`config.mk`:
```
export PLATFORM = ihp-sg13g2
export DESIGN_NAME = msrv32_machine_control_flat
export DESIGN_NICKNAME = d
export VERILOG_FILES = /design/src/rtl/msrv32_machine_control_if.sv /design/src/rtl/msrv32_machine_control.sv /design/src/flat_wrapper.sv
export SDC_FILE = /design/constraint.sdc
export NUM_CORES = 1
export LEC_CHECK = 0
export ABC_AREA = 1
export BUFFER_PORTS_ARGS = -buffer_cell sg13g2_buf_2
export CAP_MARGIN = 10
export CELL_PAD_IN_SITES_DETAIL_PLACEMENT = 1
export CELL_PAD_IN_SITES_GLOBAL_PLACEMENT = 1
export CORE_MARGIN = 30
export CORE_UTILIZATION = 25
export CTS_CLUSTER_SIZE = 6
export DETAILED_ROUTE_END_ITERATION = 16
export PLACE_DENSITY = 0.78
export SLEW_MARGIN = 5
export SYNTH_ARGS = -nofsm -noshare
export SYNTH_HDL_FRONTEND = slang
export SYNTH_SLANG_ARGS = --single-unit
```
`constraint.sdc`:
```
create_clock -name clk_in -period 1.2 [get_ports clk_in]
set_input_delay 0.24 -clock clk_in [delete_from_list [all_inputs] [get_ports clk_in]]
set_output_delay 0.24 -clock clk_in [all_outputs]
set_load 0.01 [all_outputs]
```
`src/rtl/msrv32_machine_control_if.sv`:
```
// Bus between the MSRV32 decoder/CSR side and the machine-control sequencer.
// The master modport is the core side that supplies decode flags,
// instruction fields and interrupt lines. The slave modport is the
// sequencer that answers with trap/return control.
interface msrv32_machine_control_if;
    // decoder exception flags
    logic       illegal_instr_in;
    logic       misaligned_load_in;
    logic       misaligned_store_in;
    logic       misaligned_instr_in;
    // SYSTEM instruction fields
    logic [4:0] opcode_6_to_2_in;
    logic [2:0] funct3_in;
    logic [6:0] funct7_in;
    logic [4:0] rs1_addr_in;
    logic [4:0] rs2_addr_in;
    logic [4:0] rd_addr_in;
    // interrupt enables and requests
    logic       mie_in;
    logic       meie_in;
    logic       mtie_in;
    logic       msie_in;
    logic       e_irq_in;
    logic       t_irq_in;
    logic       s_irq_in;
    // sequencer outputs
    logic       trap_taken_out;
    logic       i_or_e_out;
    logic [3:0] cause_out;
    logic       set_cause_out;
    logic       set_epc_out;
    logic       mie_clear_out;
    logic       mie_set_out;
    logic       instret_inc_out;
    logic       misaligned_exception_out;
    logic [1:0] pc_src_out;
    logic       flush_out;

    modport master (
        output illegal_instr_in, misaligned_load_in, misaligned_store_in, misaligned_instr_in,
        output opcode_6_to_2_in, funct3_in, funct7_in, rs1_addr_in, rs2_addr_in, rd_addr_in,
        output mie_in, meie_in, mtie_in, msie_in, e_irq_in, t_irq_in, s_irq_in,
        input  trap_taken_out, i_or_e_out, cause_out, set_cause_out, set_epc_out,
        input  mie_clear_out, mie_set_out, instret_inc_out, misaligned_exception_out,
        input  pc_src_out, flush_out
    );

    modport slave (
        input  illegal_instr_in, misaligned_load_in, misaligned_store_in, misaligned_instr_in,
        input  opcode_6_to_2_in, funct3_in, funct7_in, rs1_addr_in, rs2_addr_in, rd_addr_in,
        input  mie_in, meie_in, mtie_in, msie_in, e_irq_in, t_irq_in, s_irq_in,
        output trap_taken_out, i_or_e_out, cause_out, set_cause_out, set_epc_out,
        output mie_clear_out, mie_set_out, instret_inc_out, misaligned_exception_out,
        output pc_src_out, flush_out
    );
endinterface

```
`src/rtl/msrv32_machine_control.sv`:
```
// MSRV32 machine-mode trap and return sequencer.
// Detects exceptions, interrupts and mret in the OPERATING state, flags the
// trap combinationally to the decoder, then spends one cycle in TRAP_TAKEN
// or TRAP_RETURN issuing CSR strobes, flush and PC source selection.
// Optional feature macro: MSRV32_IRQ_EN (interrupt detection and the
// interrupt cause path). Without it, irq is constant 0 and i_or_e_out is 0.
module msrv32_machine_control (
    input logic                      clk_in,
    input logic                      rst_in,
    msrv32_machine_control_if.slave  bus
);

    typedef enum logic [1:0] {
        ST_RESET       = 2'b00,
        ST_OPERATING   = 2'b01,
        ST_TRAP_TAKEN  = 2'b10,
        ST_TRAP_RETURN = 2'b11
    } state_t;

    state_t     state;
    state_t     next_state;

    logic       is_system;
    logic       ecall;
    logic       ebreak;
    logic       mret;
    logic       exc;
    logic       irq;
    logic [3:0] exc_cause;
    logic [3:0] irq_cause;
    logic [3:0] cause_q;
    logic       i_or_e_q;
    logic       trap_req;

    // SYSTEM decode: only the rs1 = rd = 0, funct3 = 000 forms are privileged ops
    assign is_system = (bus.opcode_6_to_2_in == 5'b11100) && (bus.funct3_in == 3'b000) &&
                       (bus.rs1_addr_in == 5'd0) && (bus.rd_addr_in == 5'd0);
    assign ecall  = is_system && (bus.funct7_in == 7'b0000000) && (bus.rs2_addr_in == 5'b00000);
    assign ebreak = is_system && (bus.funct7_in == 7'b0000000) && (bus.rs2_addr_in == 5'b00001);
    assign mret   = is_system && (bus.funct7_in == 7'b0011000) && (bus.rs2_addr_in == 5'b00010);

    assign exc = bus.misaligned_instr_in | bus.illegal_instr_in | ebreak |
                 bus.misaligned_load_in | bus.misaligned_store_in | ecall;

`ifdef MSRV32_IRQ_EN
    assign irq = bus.mie_in & ((bus.meie_in & bus.e_irq_in) |
                               (bus.mtie_in & bus.t_irq_in) |
                               (bus.msie_in & bus.s_irq_in));

    // Interrupt cause priority: external, then software, then timer
    always_comb begin
        irq_cause = 4'd7;
        if (bus.meie_in && bus.e_irq_in)
            irq_cause = 4'd11;
        else if (bus.msie_in && bus.s_irq_in)
            irq_cause = 4'd3;
    end
`else
    // Interrupt inputs stay on the port list but have no effect in this build
    logic unused_irq_inputs;
    assign unused_irq_inputs = ^{bus.mie_in, bus.meie_in, bus.mtie_in, bus.msie_in,
                                 bus.e_irq_in, bus.t_irq_in, bus.s_irq_in};
    assign irq       = 1'b0;
    assign irq_cause = 4'd0;
`endif

    assign trap_req = exc | irq;

    // Exception cause priority, highest first
    always_comb begin
        exc_cause = 4'd11;
        if (bus.misaligned_instr_in)
            exc_cause = 4'd0;
        else if (bus.illegal_instr_in)
            exc_cause = 4'd2;
        else if (ebreak)
            exc_cause = 4'd3;
        else if (bus.misaligned_load_in)
            exc_cause = 4'd4;
        else if (bus.misaligned_store_in)
            exc_cause = 4'd6;
    end

    // State register; reset overrides every state
    always_ff @(posedge clk_in) begin
        if (rst_in)
            state <= ST_RESET;
        else
            state <= next_state;
    end

    // Next-state logic; trap and return states last exactly one cycle
    always_comb begin
        next_state = state;
        case (state)
            ST_RESET:       next_state = ST_OPERATING;
            ST_OPERATING: begin
                if (trap_req)
                    next_state = ST_TRAP_TAKEN;
                else if (mret)
                    next_state = ST_TRAP_RETURN;
            end
            ST_TRAP_TAKEN:  next_state = ST_OPERATING;
            ST_TRAP_RETURN: next_state = ST_OPERATING;
            default:        next_state = ST_RESET;
        endcase
    end

    // Cause capture on trap entry; exceptions take precedence over interrupts
    always_ff @(posedge clk_in) begin
        if (rst_in) begin
            cause_q  <= 4'd0;
            i_or_e_q <= 1'b0;
        end else if (state == ST_OPERATING && trap_req) begin
            cause_q  <= exc ? exc_cause : irq_cause;
            i_or_e_q <= ~exc;
        end
    end

    assign bus.cause_out  = cause_q;
`ifdef MSRV32_IRQ_EN
    assign bus.i_or_e_out = i_or_e_q;
`else
    assign bus.i_or_e_out = 1'b0;
    logic unused_i_or_e;
    assign unused_i_or_e = i_or_e_q;
`endif

    // Per-state outputs; OPERATING also reflects the live decode
    always_comb begin
        bus.trap_taken_out           = 1'b0;
        bus.set_cause_out            = 1'b0;
        bus.set_epc_out              = 1'b0;
        bus.mie_clear_out            = 1'b0;
        bus.mie_set_out              = 1'b0;
        bus.instret_inc_out          = 1'b0;
        bus.misaligned_exception_out = 1'b0;
        bus.pc_src_out               = 2'b00;
        bus.flush_out                = 1'b0;
        case (state)
            ST_RESET: begin
                bus.pc_src_out = 2'b00;
                bus.flush_out  = 1'b1;
            end
            ST_OPERATING: begin
                bus.pc_src_out               = 2'b11;
                bus.trap_taken_out           = trap_req;
                bus.instret_inc_out          = ~(trap_req | mret);
                bus.misaligned_exception_out = bus.misaligned_instr_in |
                                               bus.misaligned_load_in |
                                               bus.misaligned_store_in;
            end
            ST_TRAP_TAKEN: begin
                bus.pc_src_out    = 2'b10;
                bus.flush_out     = 1'b1;
                bus.set_cause_out = 1'b1;
                bus.set_epc_out   = 1'b1;
                bus.mie_clear_out = 1'b1;
            end
            ST_TRAP_RETURN: begin
                bus.pc_src_out  = 2'b01;
                bus.flush_out   = 1'b1;
                bus.mie_set_out = 1'b1;
            end
            default: begin
                bus.pc_src_out = 2'b00;
                bus.flush_out  = 1'b1;
            end
        endcase
    end

endmodule

```
`src/flat_wrapper.sv`:
```
// flat-port wrapper written by rule: the top's interface ports become plain ports
module msrv32_machine_control_flat 
  (clk_in, rst_in, bus_illegal_instr_in, bus_misaligned_load_in, bus_misaligned_store_in, bus_misaligned_instr_in, bus_opcode_6_to_2_in, bus_funct3_in, bus_funct7_in, bus_rs1_addr_in, bus_rs2_addr_in, bus_rd_addr_in, bus_mie_in, bus_meie_in, bus_mtie_in, bus_msie_in, bus_e_irq_in, bus_t_irq_in, bus_s_irq_in, bus_trap_taken_out, bus_i_or_e_out, bus_cause_out, bus_set_cause_out, bus_set_epc_out, bus_mie_clear_out, bus_mie_set_out, bus_instret_inc_out, bus_misaligned_exception_out, bus_pc_src_out, bus_flush_out);
  msrv32_machine_control_if bus_i ();
  input logic clk_in;
  input logic rst_in;
  input wire logic [$bits(bus_i.illegal_instr_in)-1:0] bus_illegal_instr_in;
  input wire logic [$bits(bus_i.misaligned_load_in)-1:0] bus_misaligned_load_in;
  input wire logic [$bits(bus_i.misaligned_store_in)-1:0] bus_misaligned_store_in;
  input wire logic [$bits(bus_i.misaligned_instr_in)-1:0] bus_misaligned_instr_in;
  input wire logic [$bits(bus_i.opcode_6_to_2_in)-1:0] bus_opcode_6_to_2_in;
  input wire logic [$bits(bus_i.funct3_in)-1:0] bus_funct3_in;
  input wire logic [$bits(bus_i.funct7_in)-1:0] bus_funct7_in;
  input wire logic [$bits(bus_i.rs1_addr_in)-1:0] bus_rs1_addr_in;
  input wire logic [$bits(bus_i.rs2_addr_in)-1:0] bus_rs2_addr_in;
  input wire logic [$bits(bus_i.rd_addr_in)-1:0] bus_rd_addr_in;
  input wire logic [$bits(bus_i.mie_in)-1:0] bus_mie_in;
  input wire logic [$bits(bus_i.meie_in)-1:0] bus_meie_in;
  input wire logic [$bits(bus_i.mtie_in)-1:0] bus_mtie_in;
  input wire logic [$bits(bus_i.msie_in)-1:0] bus_msie_in;
  input wire logic [$bits(bus_i.e_irq_in)-1:0] bus_e_irq_in;
  input wire logic [$bits(bus_i.t_irq_in)-1:0] bus_t_irq_in;
  input wire logic [$bits(bus_i.s_irq_in)-1:0] bus_s_irq_in;
  output wire logic [$bits(bus_i.trap_taken_out)-1:0] bus_trap_taken_out;
  output wire logic [$bits(bus_i.i_or_e_out)-1:0] bus_i_or_e_out;
  output wire logic [$bits(bus_i.cause_out)-1:0] bus_cause_out;
  output wire logic [$bits(bus_i.set_cause_out)-1:0] bus_set_cause_out;
  output wire logic [$bits(bus_i.set_epc_out)-1:0] bus_set_epc_out;
  output wire logic [$bits(bus_i.mie_clear_out)-1:0] bus_mie_clear_out;
  output wire logic [$bits(bus_i.mie_set_out)-1:0] bus_mie_set_out;
  output wire logic [$bits(bus_i.instret_inc_out)-1:0] bus_instret_inc_out;
  output wire logic [$bits(bus_i.misaligned_exception_out)-1:0] bus_misaligned_exception_out;
  output wire logic [$bits(bus_i.pc_src_out)-1:0] bus_pc_src_out;
  output wire logic [$bits(bus_i.flush_out)-1:0] bus_flush_out;
  assign bus_i.illegal_instr_in = bus_illegal_instr_in;
  assign bus_i.misaligned_load_in = bus_misaligned_load_in;
  assign bus_i.misaligned_store_in = bus_misaligned_store_in;
  assign bus_i.misaligned_instr_in = bus_misaligned_instr_in;
  assign bus_i.opcode_6_to_2_in = bus_opcode_6_to_2_in;
  assign bus_i.funct3_in = bus_funct3_in;
  assign bus_i.funct7_in = bus_funct7_in;
  assign bus_i.rs1_addr_in = bus_rs1_addr_in;
  assign bus_i.rs2_addr_in = bus_rs2_addr_in;
  assign bus_i.rd_addr_in = bus_rd_addr_in;
  assign bus_i.mie_in = bus_mie_in;
  assign bus_i.meie_in = bus_meie_in;
  assign bus_i.mtie_in = bus_mtie_in;
  assign bus_i.msie_in = bus_msie_in;
  assign bus_i.e_irq_in = bus_e_irq_in;
  assign bus_i.t_irq_in = bus_t_irq_in;
  assign bus_i.s_irq_in = bus_s_irq_in;
  assign bus_trap_taken_out = bus_i.trap_taken_out;
  assign bus_i_or_e_out = bus_i.i_or_e_out;
  assign bus_cause_out = bus_i.cause_out;
  assign bus_set_cause_out = bus_i.set_cause_out;
  assign bus_set_epc_out = bus_i.set_epc_out;
  assign bus_mie_clear_out = bus_i.mie_clear_out;
  assign bus_mie_set_out = bus_i.mie_set_out;
  assign bus_instret_inc_out = bus_i.instret_inc_out;
  assign bus_misaligned_exception_out = bus_i.misaligned_exception_out;
  assign bus_pc_src_out = bus_i.pc_src_out;
  assign bus_flush_out = bus_i.flush_out;
  msrv32_machine_control u_core (.clk_in(clk_in), .rst_in(rst_in), .bus(bus_i));
endmodule
```
* After elaboration in Yosys (flattened, before gate mapping)
Index checks and enable logic that the tools add are counted.
** Storage, ports and cells
- Bits in registers :: 6
- Input port bits :: 43
- Output and inout bits :: 15
- Logic and storage cells :: 51
** Operators by class
- Equality and inequality tests :: 8
- Muxes and demuxes :: 16
- Bitwise operators :: 9
- Reductions and logical operators :: 16
** Operator list (count)
- 4-bit two-way mux :: 6
- 5-bit zero test :: 3
- 1-bit logical AND :: 9
- 1-bit bitwise OR :: 8
- 2-bit one-hot mux with 4 select lines :: 1
- 7-bit by 5-bit equality test with 1-bit output (second input constant) :: 1
- 7-bit zero test :: 1
- 1-bit two-way mux :: 6
- 5-bit by 1-bit equality test with 1-bit output (second input constant) :: 1
- 5-bit by 2-bit equality test with 1-bit output (second input constant) :: 1
- 5-bit equality test (second input constant) :: 1
- 2-bit equality test (second input constant) :: 2
- 2-bit two-way mux :: 2
- 2-bit one-hot mux with 2 select lines :: 1
- 3-bit zero test :: 1
- 3-bit by 1-bit inequality test with 1-bit output (second input constant) :: 1
- 3-bit OR reduction :: 1
- 2-bit by 1-bit equality test with 1-bit output (second input constant) :: 1
- 2-bit zero test :: 1
- 1-bit inverter :: 1

* Longest topological paths before layout
Gate-level depths: netlist of run 1.
- Depth in word-level cells :: 13
- Gate-level depth with buffers :: 10
- Depth with buffers taken out :: 10

* Worst setup path after synthesis of run 1
OpenSTA, ideal clock, no wires.
- Path kind :: in2out
- Start point :: in bus_funct7_in[2]
- End point :: out bus_trap_taken_out
- Arrival time :: 858 ps
- Required time :: 960 ps
- Path slack :: 102 ps
- Cell stages on the path :: 6
- Buffers on the path :: 0
- Cells stage by stage :: nand2b_2 > nor3_2 > nand4_1 > nand2_2 > nand2_2 > nand2_2
** Between the ends
- Word-level cells in the longest chain between the ends :: 8
- Elaborated cells on any way between the ends :: 9
- Those cells by class :: mux (1); bitwise (4); reduce/logical (4)
** Ends and longest elaborated chain
- start, declared :: line flat_wrapper.sv:13 : input wire logic [$bits(bus_i.funct7_in)-1:0] bus_funct7_in;
- 7-bit zero test (*) :: line msrv32_machine_control.sv:38, msrv32_machine_control.sv:39
- 1-bit logical AND (*) :: line msrv32_machine_control.sv:38, msrv32_machine_control.sv:39
- 1-bit logical AND :: line msrv32_machine_control.sv:39 : assign ebreak = is_system && (bus.funct7_in == 7'b0000000) && (bus.rs2_addr_in == 5'b00001);
- 1-bit bitwise OR (2 in series) :: line msrv32_machine_control.sv:42 : assign exc = bus.misaligned_instr_in | bus.illegal_instr_in | ebreak |
- 1-bit bitwise OR :: line msrv32_machine_control.sv:43 : bus.misaligned_load_in | bus.misaligned_store_in | ecall;
- 1-bit bitwise OR (*) :: line msrv32_machine_control.sv:43
- 1-bit two-way mux (*) :: line msrv32_machine_control.sv:140 : case (state)
- end, declared :: line flat_wrapper.sv:24 : output wire logic [$bits(bus_i.trap_taken_out)-1:0] bus_trap_taken_out;
Every way passes the cells marked *; elsewhere a longest branch is shown, timed or not.

* Worst setup path after layout of run 1
Same ends and word-level chain as after synthesis.

==> impl_metrics.tcl, run 1 <==
set metrics [dict create \
    port_buffers 49 \
    failed_checks "setup timing" \
    max_cap_viol_count 0 \
    nNetsFinal 203 \
    setup_ws_ps -8.64 \
    grt_start_max_net_pins 6 \
    drt_first_pass_iters 4 \
    p_per_area_nw_per_um2 321 \
    worst_pin_slew_ps 164 \
    fin_crit_ps 1210 \
    dieArea_um2 15500 \
    avgViaCountPerCell 4.70 \
    cts_tree "done" \
    worst_setup_path_start_kind "input port" \
    drt-metal2-wl_um 2580 \
    cp_max_fo 2 \
    clock_sinks 6 \
    final_common_cell "buf_2" \
    path_cells "buf_2, nand2b_2, nor3_2, nand4_1, nand2_2, nand2_2, nand2_2, buf_8" \
    regArea_um2 294 \
    avgSynthCellArea_um2 11.2 \
    skew_ps 1.77 \
    syn_inst 93 \
    grt_util_all_layers 0.0365 \
    grt-ovfl-total 0 \
    crit_required_ps 960 \
    num_rows 16 \
    min_path_type "in2reg" \
    rsz0062_at_grt "true" \
    place_inst 150 \
    route.metal3.wl_um 1510 \
    wl_metal4_um 72 \
    synthToLayoutAreaGrowth_pct 65.6 \
    critical_path_class "in2out" \
    hpwl_um 3710 \
    multi_input_area_um2 611 \
    fmax_mhz 827 \
    hold_viol 0 \
    crit_buf_inv 2 \
    antenna_found_initial 0 \
    ir_drop_uv 1600 \
    wl_per_cell_um 26.3 \
    die_w_um 124 \
    hold_buffers 0 \
    end_kind "primary output" \
    drc 0 \
    path_common_cell "nand2_2" \
    vias 743 \
    nWellTaps 0 \
    setup_viol 1 \
    yosys_warnings 1 \
    coreArea_um2 3860 \
    path_delay_family "simple AND/OR/NAND/NOR gates" \
    cts_buffers 3 \
    clkLatencyLatePin_ps 150 \
    synth_seq_cells 6 \
    worst-endpoint-arrival_ps 970 \
    clock_path_buffers 2 \
    h-tree-depth 1 \
    status "finished, violations left" \
    holdWs_ps 232 \
    drv_fanout 0 \
    design.portCount 58 \
    max_slew_margin 0.935 \
    netlist_area_um2 1040 \
    clk_pin_slew_ps 40 \
    drt-total-wl_um 4160 \
    antenna_cells 0 \
    dp_slack_ps -71.4 \
    initial_core_util 0.269 \
    first_global_vias 793 \
    ant_nets 0 \
    critPathSlowestCell "nand4_1" \
    die-height_um 124 \
    slowest_delay_ps 190 \
    drive_gt1_frac 0.513 \
    grt_first_pass_wirelength_um 5960 \
    finalMaxSlewViolations 0 \
    tns_ps -8.64 \
    fin_crit_sh 1.01 \
    final_cell_mix "buf_2 (50), inv_1 (15), nand2_2 (10)" \
    place_congestion 0.579 \
    seq_area_frac_synth 0.283 \
    synth_cell_types 22 \
    fill_cells 328 \
    final_cells 158 \
    drt_iter0_drc 26 \
    p_leak_nw 124 \
    clockRootBuffer "buf_2" \
]
## per-stage QoR
stage                     utilization  area, µm²  total power [W]
after floorplan                     -       1070         0.000351
after global placement          0.399       1540         0.000425
after detailed placement        0.399       1540         0.000432
after CTS                       0.422       1630         0.000535
after global routing            0.445       1720         0.000577
final                           0.445       1720         0.000552
## cells by family after synthesis
| family | Yosys count | synth area share |
|---|---|---|
| compound gates | 6 | 0.0524 |
| other cells | 2 | 0.0140 |
| simple gates | 57 | 0.524 |
| flops | 6 | 0.283 |
| buf+inv | 22 | 0.126 |
## where the power goes
| group | switching, W | internal, W |
|---|---|---|
| sequential | 0.00000410 | 0.000284 |
| combinational | 0.0000760 | 0.0000944 |
| clock | 0.0000438 | 0.0000490 |
| total | 0.000124 | 0.000428 |
## flip-flops by register name (all words and copies together) (netlist names)
register / count
u_core.bus.cause_out: 4
u_core.state: 2
## cells in the mapped netlist
cell | instances | area [µm²]
nor2b_2 | 2 | 25.4
tielo | 1 | 7.26
inv_2 | 2 | 14.5
nand2b_2 | 1 | 14.5
nor2b_1 | 2 | 18.1
and2_1 | 1 | 9.07
nand2_2 | 8 | 87.1
nor2_2 | 7 | 76.2
tiehi | 1 | 7.26
a21oi_1 | 5 | 45.4
nand2_1 | 11 | 79.8
nand2b_1 | 1 | 9.07
nor2_1 | 7 | 50.8
o21ai_1 | 1 | 9.07
inv_1 | 16 | 87.1
nand4_1 | 2 | 21.8
dfrbpq_1 | 6 | 294
nand3_1 | 8 | 72.6
buf_1 | 4 | 29.0
nor4_1 | 1 | 10.9
nor3_1 | 4 | 36.3
nor3_2 | 2 | 32.7
## timing repair
item / CTS / global route
pin swaps: 5 / 2
endpoints found under the setup margin: 2 / 6
setup buffers: 2 / 3
cloned: 0 / 0
gates resized for setup: 4 / 8
## cell type report
type                    count  share of cell area
repair buffers             61               0.367
multi-input cells          63               0.356
flip-flops and latches      6               0.171
inverters                  18              0.0602
tie cells                   7              0.0296
clock buffers               3              0.0158
## worst paths after layout
kind	start	to	slack, ps	cells after the start
max	bus_funct7_in[2]	bus_trap_taken_out	-9	8
min reg2reg	u_core.bus.cause_out[3]	u_core.bus.cause_out[3]	300	2
max reg2reg	u_core.state[0]	u_core.bus.cause_out[1]	110	7
min	rst_in	u_core.state[0]	230	2
## worst register-to-register path: cells and delay by family (launching register included)
| kind | cells | stage delay (ps) |
|---|---|---|
| AND/OR/NAND/NOR | 5 | 500 |
| buffers and inverters | 2 | 270 |
| flip-flops | 1 | 210 |
## metal layers
| metal | share of wire | global-route usage |
|---|---|---|
| Metal3 | 0.36 | 0.0469 |
| Metal2 | 0.62 | 0.106 |
| Metal4 | 0.017 | 0 |
| Metal5 | 0 | 0 |
Note: power is estimated with default switching activity, not from simulation.
==> run 2: changes to the inputs <==
==> constraint.sdc (replaced) <==
create_clock -name clk_in -period 1.2 [get_ports clk_in]
set_input_delay 0.12 -clock clk_in [delete_from_list [all_inputs] [get_ports clk_in]]
set_output_delay 0.12 -clock clk_in [all_outputs]
set_load 0.01 [all_outputs]
==> run 2 against run 1 <==
- the run now ends clean
- routed wire length decreased by 11%
- non-clock buffer count fell by 9
- first-iteration DRC count grew 69%
- register-to-register slack better by 210 ps
- hold slack got worse by 120 ps
- clock skew decreased by 1.5 ps
- maximum frequency is 14% higher
- critical path depth is 2 higher
==> impl_metrics.tcl, run 2 (same netlist as run 1, synthesis figures left out) <==
set metrics [dict create \
    status "completed" \
    design.portCount 58 \
    largest_reg_flops 4 \
    p_per_area_nw_per_um2 335 \
    clk_pin_slew_ps 40 \
    hpwl_um 3460 \
    fin_crit_sh 0.882 \
    fmax_mhz 945 \
    regArea_um2 294 \
    critical_path_class "in2out" \
    ant_nets 0 \
    port_buffers 49 \
    num_rows 16 \
    synthToLayoutAreaGrowth_pct 48.4 \
    place_congestion 0.583 \
    hold_viol 0 \
    final_common_cell "buf_2" \
    p_leak_nw 132 \
    hold_depth 2 \
    die-height_um 124 \
    ir_drop_uv 1490 \
    clkLatencyLatePin_ps 140 \
    max_slew_margin 0.931 \
    multi_input_area_um2 599 \
    rsz0062_at_grt "false" \
    drv_fanout 0 \
    h-tree-depth 1 \
    hold_buffers 0 \
    clock_path_buffers 2 \
    holdWs_ps 115 \
    grt_util_all_layers 0.0338 \
    skew_ps 0.305 \
    final_cell_mix "buf_2 (53), inv_1 (16), nand2_1 (11)" \
    dieArea_um2 15500 \
    worst-endpoint-arrival_ps 940 \
    crit_required_ps 1080 \
    initial_core_util 0.269 \
    fin_crit_ps 1060 \
    clockRootBuffer "buf_2" \
    max_cap_viol_count 0 \
    cts_tree "done" \
    drive_gt1_frac 0.503 \
    worst_setup_path_start_kind "input port" \
    min_path_type "in2reg" \
    first_global_vias 770 \
    clock_sinks 6 \
    nWellTaps 0 \
    drt_iter0_drc 44 \
    coreArea_um2 3860 \
    grt-ovfl-total 0 \
    nNetsFinal 194 \
    drc 0 \
    worst_pin_slew_ps 172 \
    die_w_um 124 \
    drt-total-wl_um 3730 \
    antenna_found_initial 0 \
    tns_ps 0 \
    drt_first_pass_iters 4 \
    avgViaCountPerCell 4.69 \
    cp_max_fo 6 \
    reg2reg_depth 7 \
    setup_viol 0 \
    end_kind "primary output" \
    wl_per_cell_um 25.0 \
    fill_cells 335 \
    antenna_cells 0 \
    grt_start_max_net_pins 7 \
    finalMaxSlewViolations 0 \
    vias 699 \
    cts_buffers 3 \
    grt_first_pass_wirelength_um 5580 \
]
==> run 2: cell count changes in the layout (fill, tap and decap cells not counted) <==
cell / delta
buf_16: -1
a21oi_1: +1
a21oi_2: -1
nand2_2: -2
inv_2: -1
inv_1: +1
buf_8: -4
buf_2: +3
buf_1: -7
nand2_1: +2
==> run 2: repair_timing <==
action	in CTS	in global routing
resized for setup	0	1
setup endpoints to repair	0	1
setup buffers	0	0
==> run 2: layout make-up <==
type	count	area share
Tie cell	7	0.0330
Sequential cell	6	0.191
Timing Repair Buffer	52	0.304
Clock buffer	3	0.0177
Inverter	18	0.0660
Multi-Input combinational cell	63	0.389
==> run 2: critical path, stage by stage <==
cell and delay (ps):
buf_2 60, nor2_2 60, nand2_2 60, nor3_2 110
nand2_1 100, nor2b_2 70, nand3_1 70, buf_2 120
nand2_2 60, buf_2 100
==> run 2: power by group <==
group	switching (W)	internal [W]	total, W
registers	0.00000391	0.000284	0.000288
logic	0.0000672	0.0000668	0.000134
clock network	0.0000445	0.0000491	0.0000937
==> run 2: path summary, 6_finish.rpt <==
check        slack, ps                    start                 endpoint
max                140       bus_rs1_addr_in[3]       bus_trap_taken_out
min reg2reg        290  u_core.bus.cause_out[3]  u_core.bus.cause_out[3]
min                120                   rst_in  u_core.bus.cause_out[2]
max reg2reg        320          u_core.state[0]  u_core.bus.cause_out[0]
==> run 2: through the flow <==
stage	power (W)	util	instance area, µm²	worst slack, ps	instances
2_1_floorplan	0.000351	-	1070	231	98
3_3_place_gp	0.000422	0.391	1510	121	146
3_5_place_dp	0.000427	0.391	1510	90.1	146
4_1_cts	0.000523	0.398	1540	105	149
5_1_grt	0.000544	0.399	1540	15.1	149
6_report	0.000516	0.399	1540	142	149
==> run 2: metal layers <==
layer	part of all wire	wire length (µm)	up-vias	global-route usage
Metal5	0	0	-	0
Metal4	0.0075	28	0	0
Metal3	0.40	1490	7	0.0487
Metal2	0.59	2210	299	0.0912
Metal1	-	-	393	-
==> run 3: changes to the inputs <==
CTS_BUF_LIST = sg13g2_buf_8   (was not set)
SETUP_SLACK_MARGIN = 0.4   (was not set)
==> run 3 against run 2 <==
- cell count increased by 9.4%
- worst setup slack gained 10 ps
- clock skew barely moved
- largest cell class is now buffers
- highest routed layer unchanged
==> impl_metrics.tcl, run 3 (same netlist as run 1, synthesis figures left out) <==
set metrics [dict create \
    drt-total-wl_um 4360 \
    nNetsFinal 208 \
    min_path_type "in2reg" \
    clk_pin_slew_ps 20 \
    end_kind "primary output" \
    antenna_found_initial 0 \
    ant_nets 0 \
    fin_crit_ps 1050 \
    first_global_vias 849 \
    coreArea_um2 3860 \
    busiest_layer "Metal2" \
    vias 773 \
    place_congestion 0.596 \
    h-tree-depth 1 \
    setup_viol 0 \
    grt_util_all_layers 0.0385 \
    drive_gt1_frac 0.564 \
    ir_drop_uv 544 \
    cts_buffers 3 \
    fill_cells 310 \
    status "completed" \
    worst_pin_slew_ps 175 \
    design.portCount 58 \
    reg2reg_depth 8 \
    multi_input_area_um2 637 \
    hold_viol 0 \
    skew_ps 0.446 \
    max_slew_margin 0.930 \
    grt_util_metal4 0 \
    clock_path_buffers 2 \
    final_common_cell "buf_2" \
    tns_ps 0 \
    fin_crit_sh 0.873 \
    antenna_cells 0 \
    clkLatencyLatePin_ps 120 \
    dieArea_um2 15500 \
    critical_path_class "in2out" \
    clock_sinks 6 \
    drt_first_pass_iters 4 \
    regArea_um2 296 \
    hold_start "rst_in" \
    grt-ovfl-total 0 \
    wl_per_cell_um 26.7 \
    setup.worst_path.start "bus_rd_addr_in[3]" \
    crit_required_ps 1080 \
    gr-usage-metal2 0.111 \
    grt_first_pass_wirelength_um 6390 \
    drt_iter0_drc 35 \
    max_cap_viol_count 0 \
    num_rows 16 \
    r2r_slack_ps 290 \
    r2r-start "u_core.state[0]" \
    worst_setup_path_start_kind "input port" \
    die_w_um 124 \
    cts_tree "done" \
    rsz0062_at_grt "true" \
    p_leak_nw 118 \
    hold_depth 2 \
    fmax_mhz 954 \
    avgViaCountPerCell 4.74 \
    final_cell_mix "buf_2 (48), inv_1 (14), nand2_2 (12)" \
    p_per_area_nw_per_um2 381 \
    port_buffers 49 \
    gr-usage-metal3 0.0500 \
    finalMaxSlewViolations 0 \
    holdWs_ps 150 \
    die-height_um 124 \
    synthToLayoutAreaGrowth_pct 83.0 \
    largest_reg_flops 4 \
    worst-endpoint-arrival_ps 930 \
    hpwl_um 3650 \
    cp_max_fo 2 \
    drv_fanout 0 \
    initial_core_util 0.269 \
    drc 0 \
    grt_start_max_net_pins 6 \
    clockRootBuffer "buf_8" \
    nWellTaps 0 \
]
-- run 3: changes by cell type in the layout (fill, tap and decap cells not counted), sizes merged --
cell / change
buf: +14
-- run 3: area by class of cell --
type                    count  share of cell area
flip-flops and latches      6               0.156
tie cells                   7              0.0267
inverters                  18              0.0554
multi-input cells          63               0.335
repair buffers             66               0.390
clock buffers               3              0.0372
-- run 3: timing repair --
action / in CTS / in global routing
setup buffers: 11 / 3
pin swaps: 7 / 4
endpoints found under the hold margin: 0 / 0
endpoints found under the setup margin: 10 / 11
resized for setup: 24 / 3
hold buffers: 0 / 0
-- run 3: routing by layer --
metal	vias up	wire (µm)
Metal1	423	-
Metal3	7	1600
Metal5	-	0
Metal4	0	22
Metal2	343	2740
-- run 3: final timing paths --
| check | end |
|---|---|
| hold / removal | u_core.bus.cause_out[2] |
| hold reg to reg | u_core.bus.cause_out[3] |
| setup / recovery | bus_instret_inc_out |
| setup reg to reg | u_core.bus.cause_out[1] |
-- run 3: metrics by stage --
stage                     power [W]  instances   util  area (µm²)  worst slack [ps]
final                      0.000724        163  0.492        1900               152
after global routing       0.000756        163  0.492        1900              51.2
after CTS                  0.000724        160  0.482        1860               205
after detailed placement   0.000429        146  0.391        1510              79.2
after global placement     0.000422        146  0.391        1510               121
after floorplan            0.000351         98      -        1070               231
-- run 3: where the power goes --
| part | internal (W) | switching [W] |
|---|---|---|
| clock network | 0.000183 | 0.0000590 |
| logic | 0.000110 | 0.0000808 |
| registers | 0.000286 | 0.00000496 |
| total | 0.000579 | 0.000145 |
-- run 3: critical path: stages --
cell and delay (ps):
buf_16 60, nor2_2 70, nand2_2 70, nor3_2 130, nand4_1 190, nand2_2 70, buf_1 80, nor3_2 40
buf_2 90
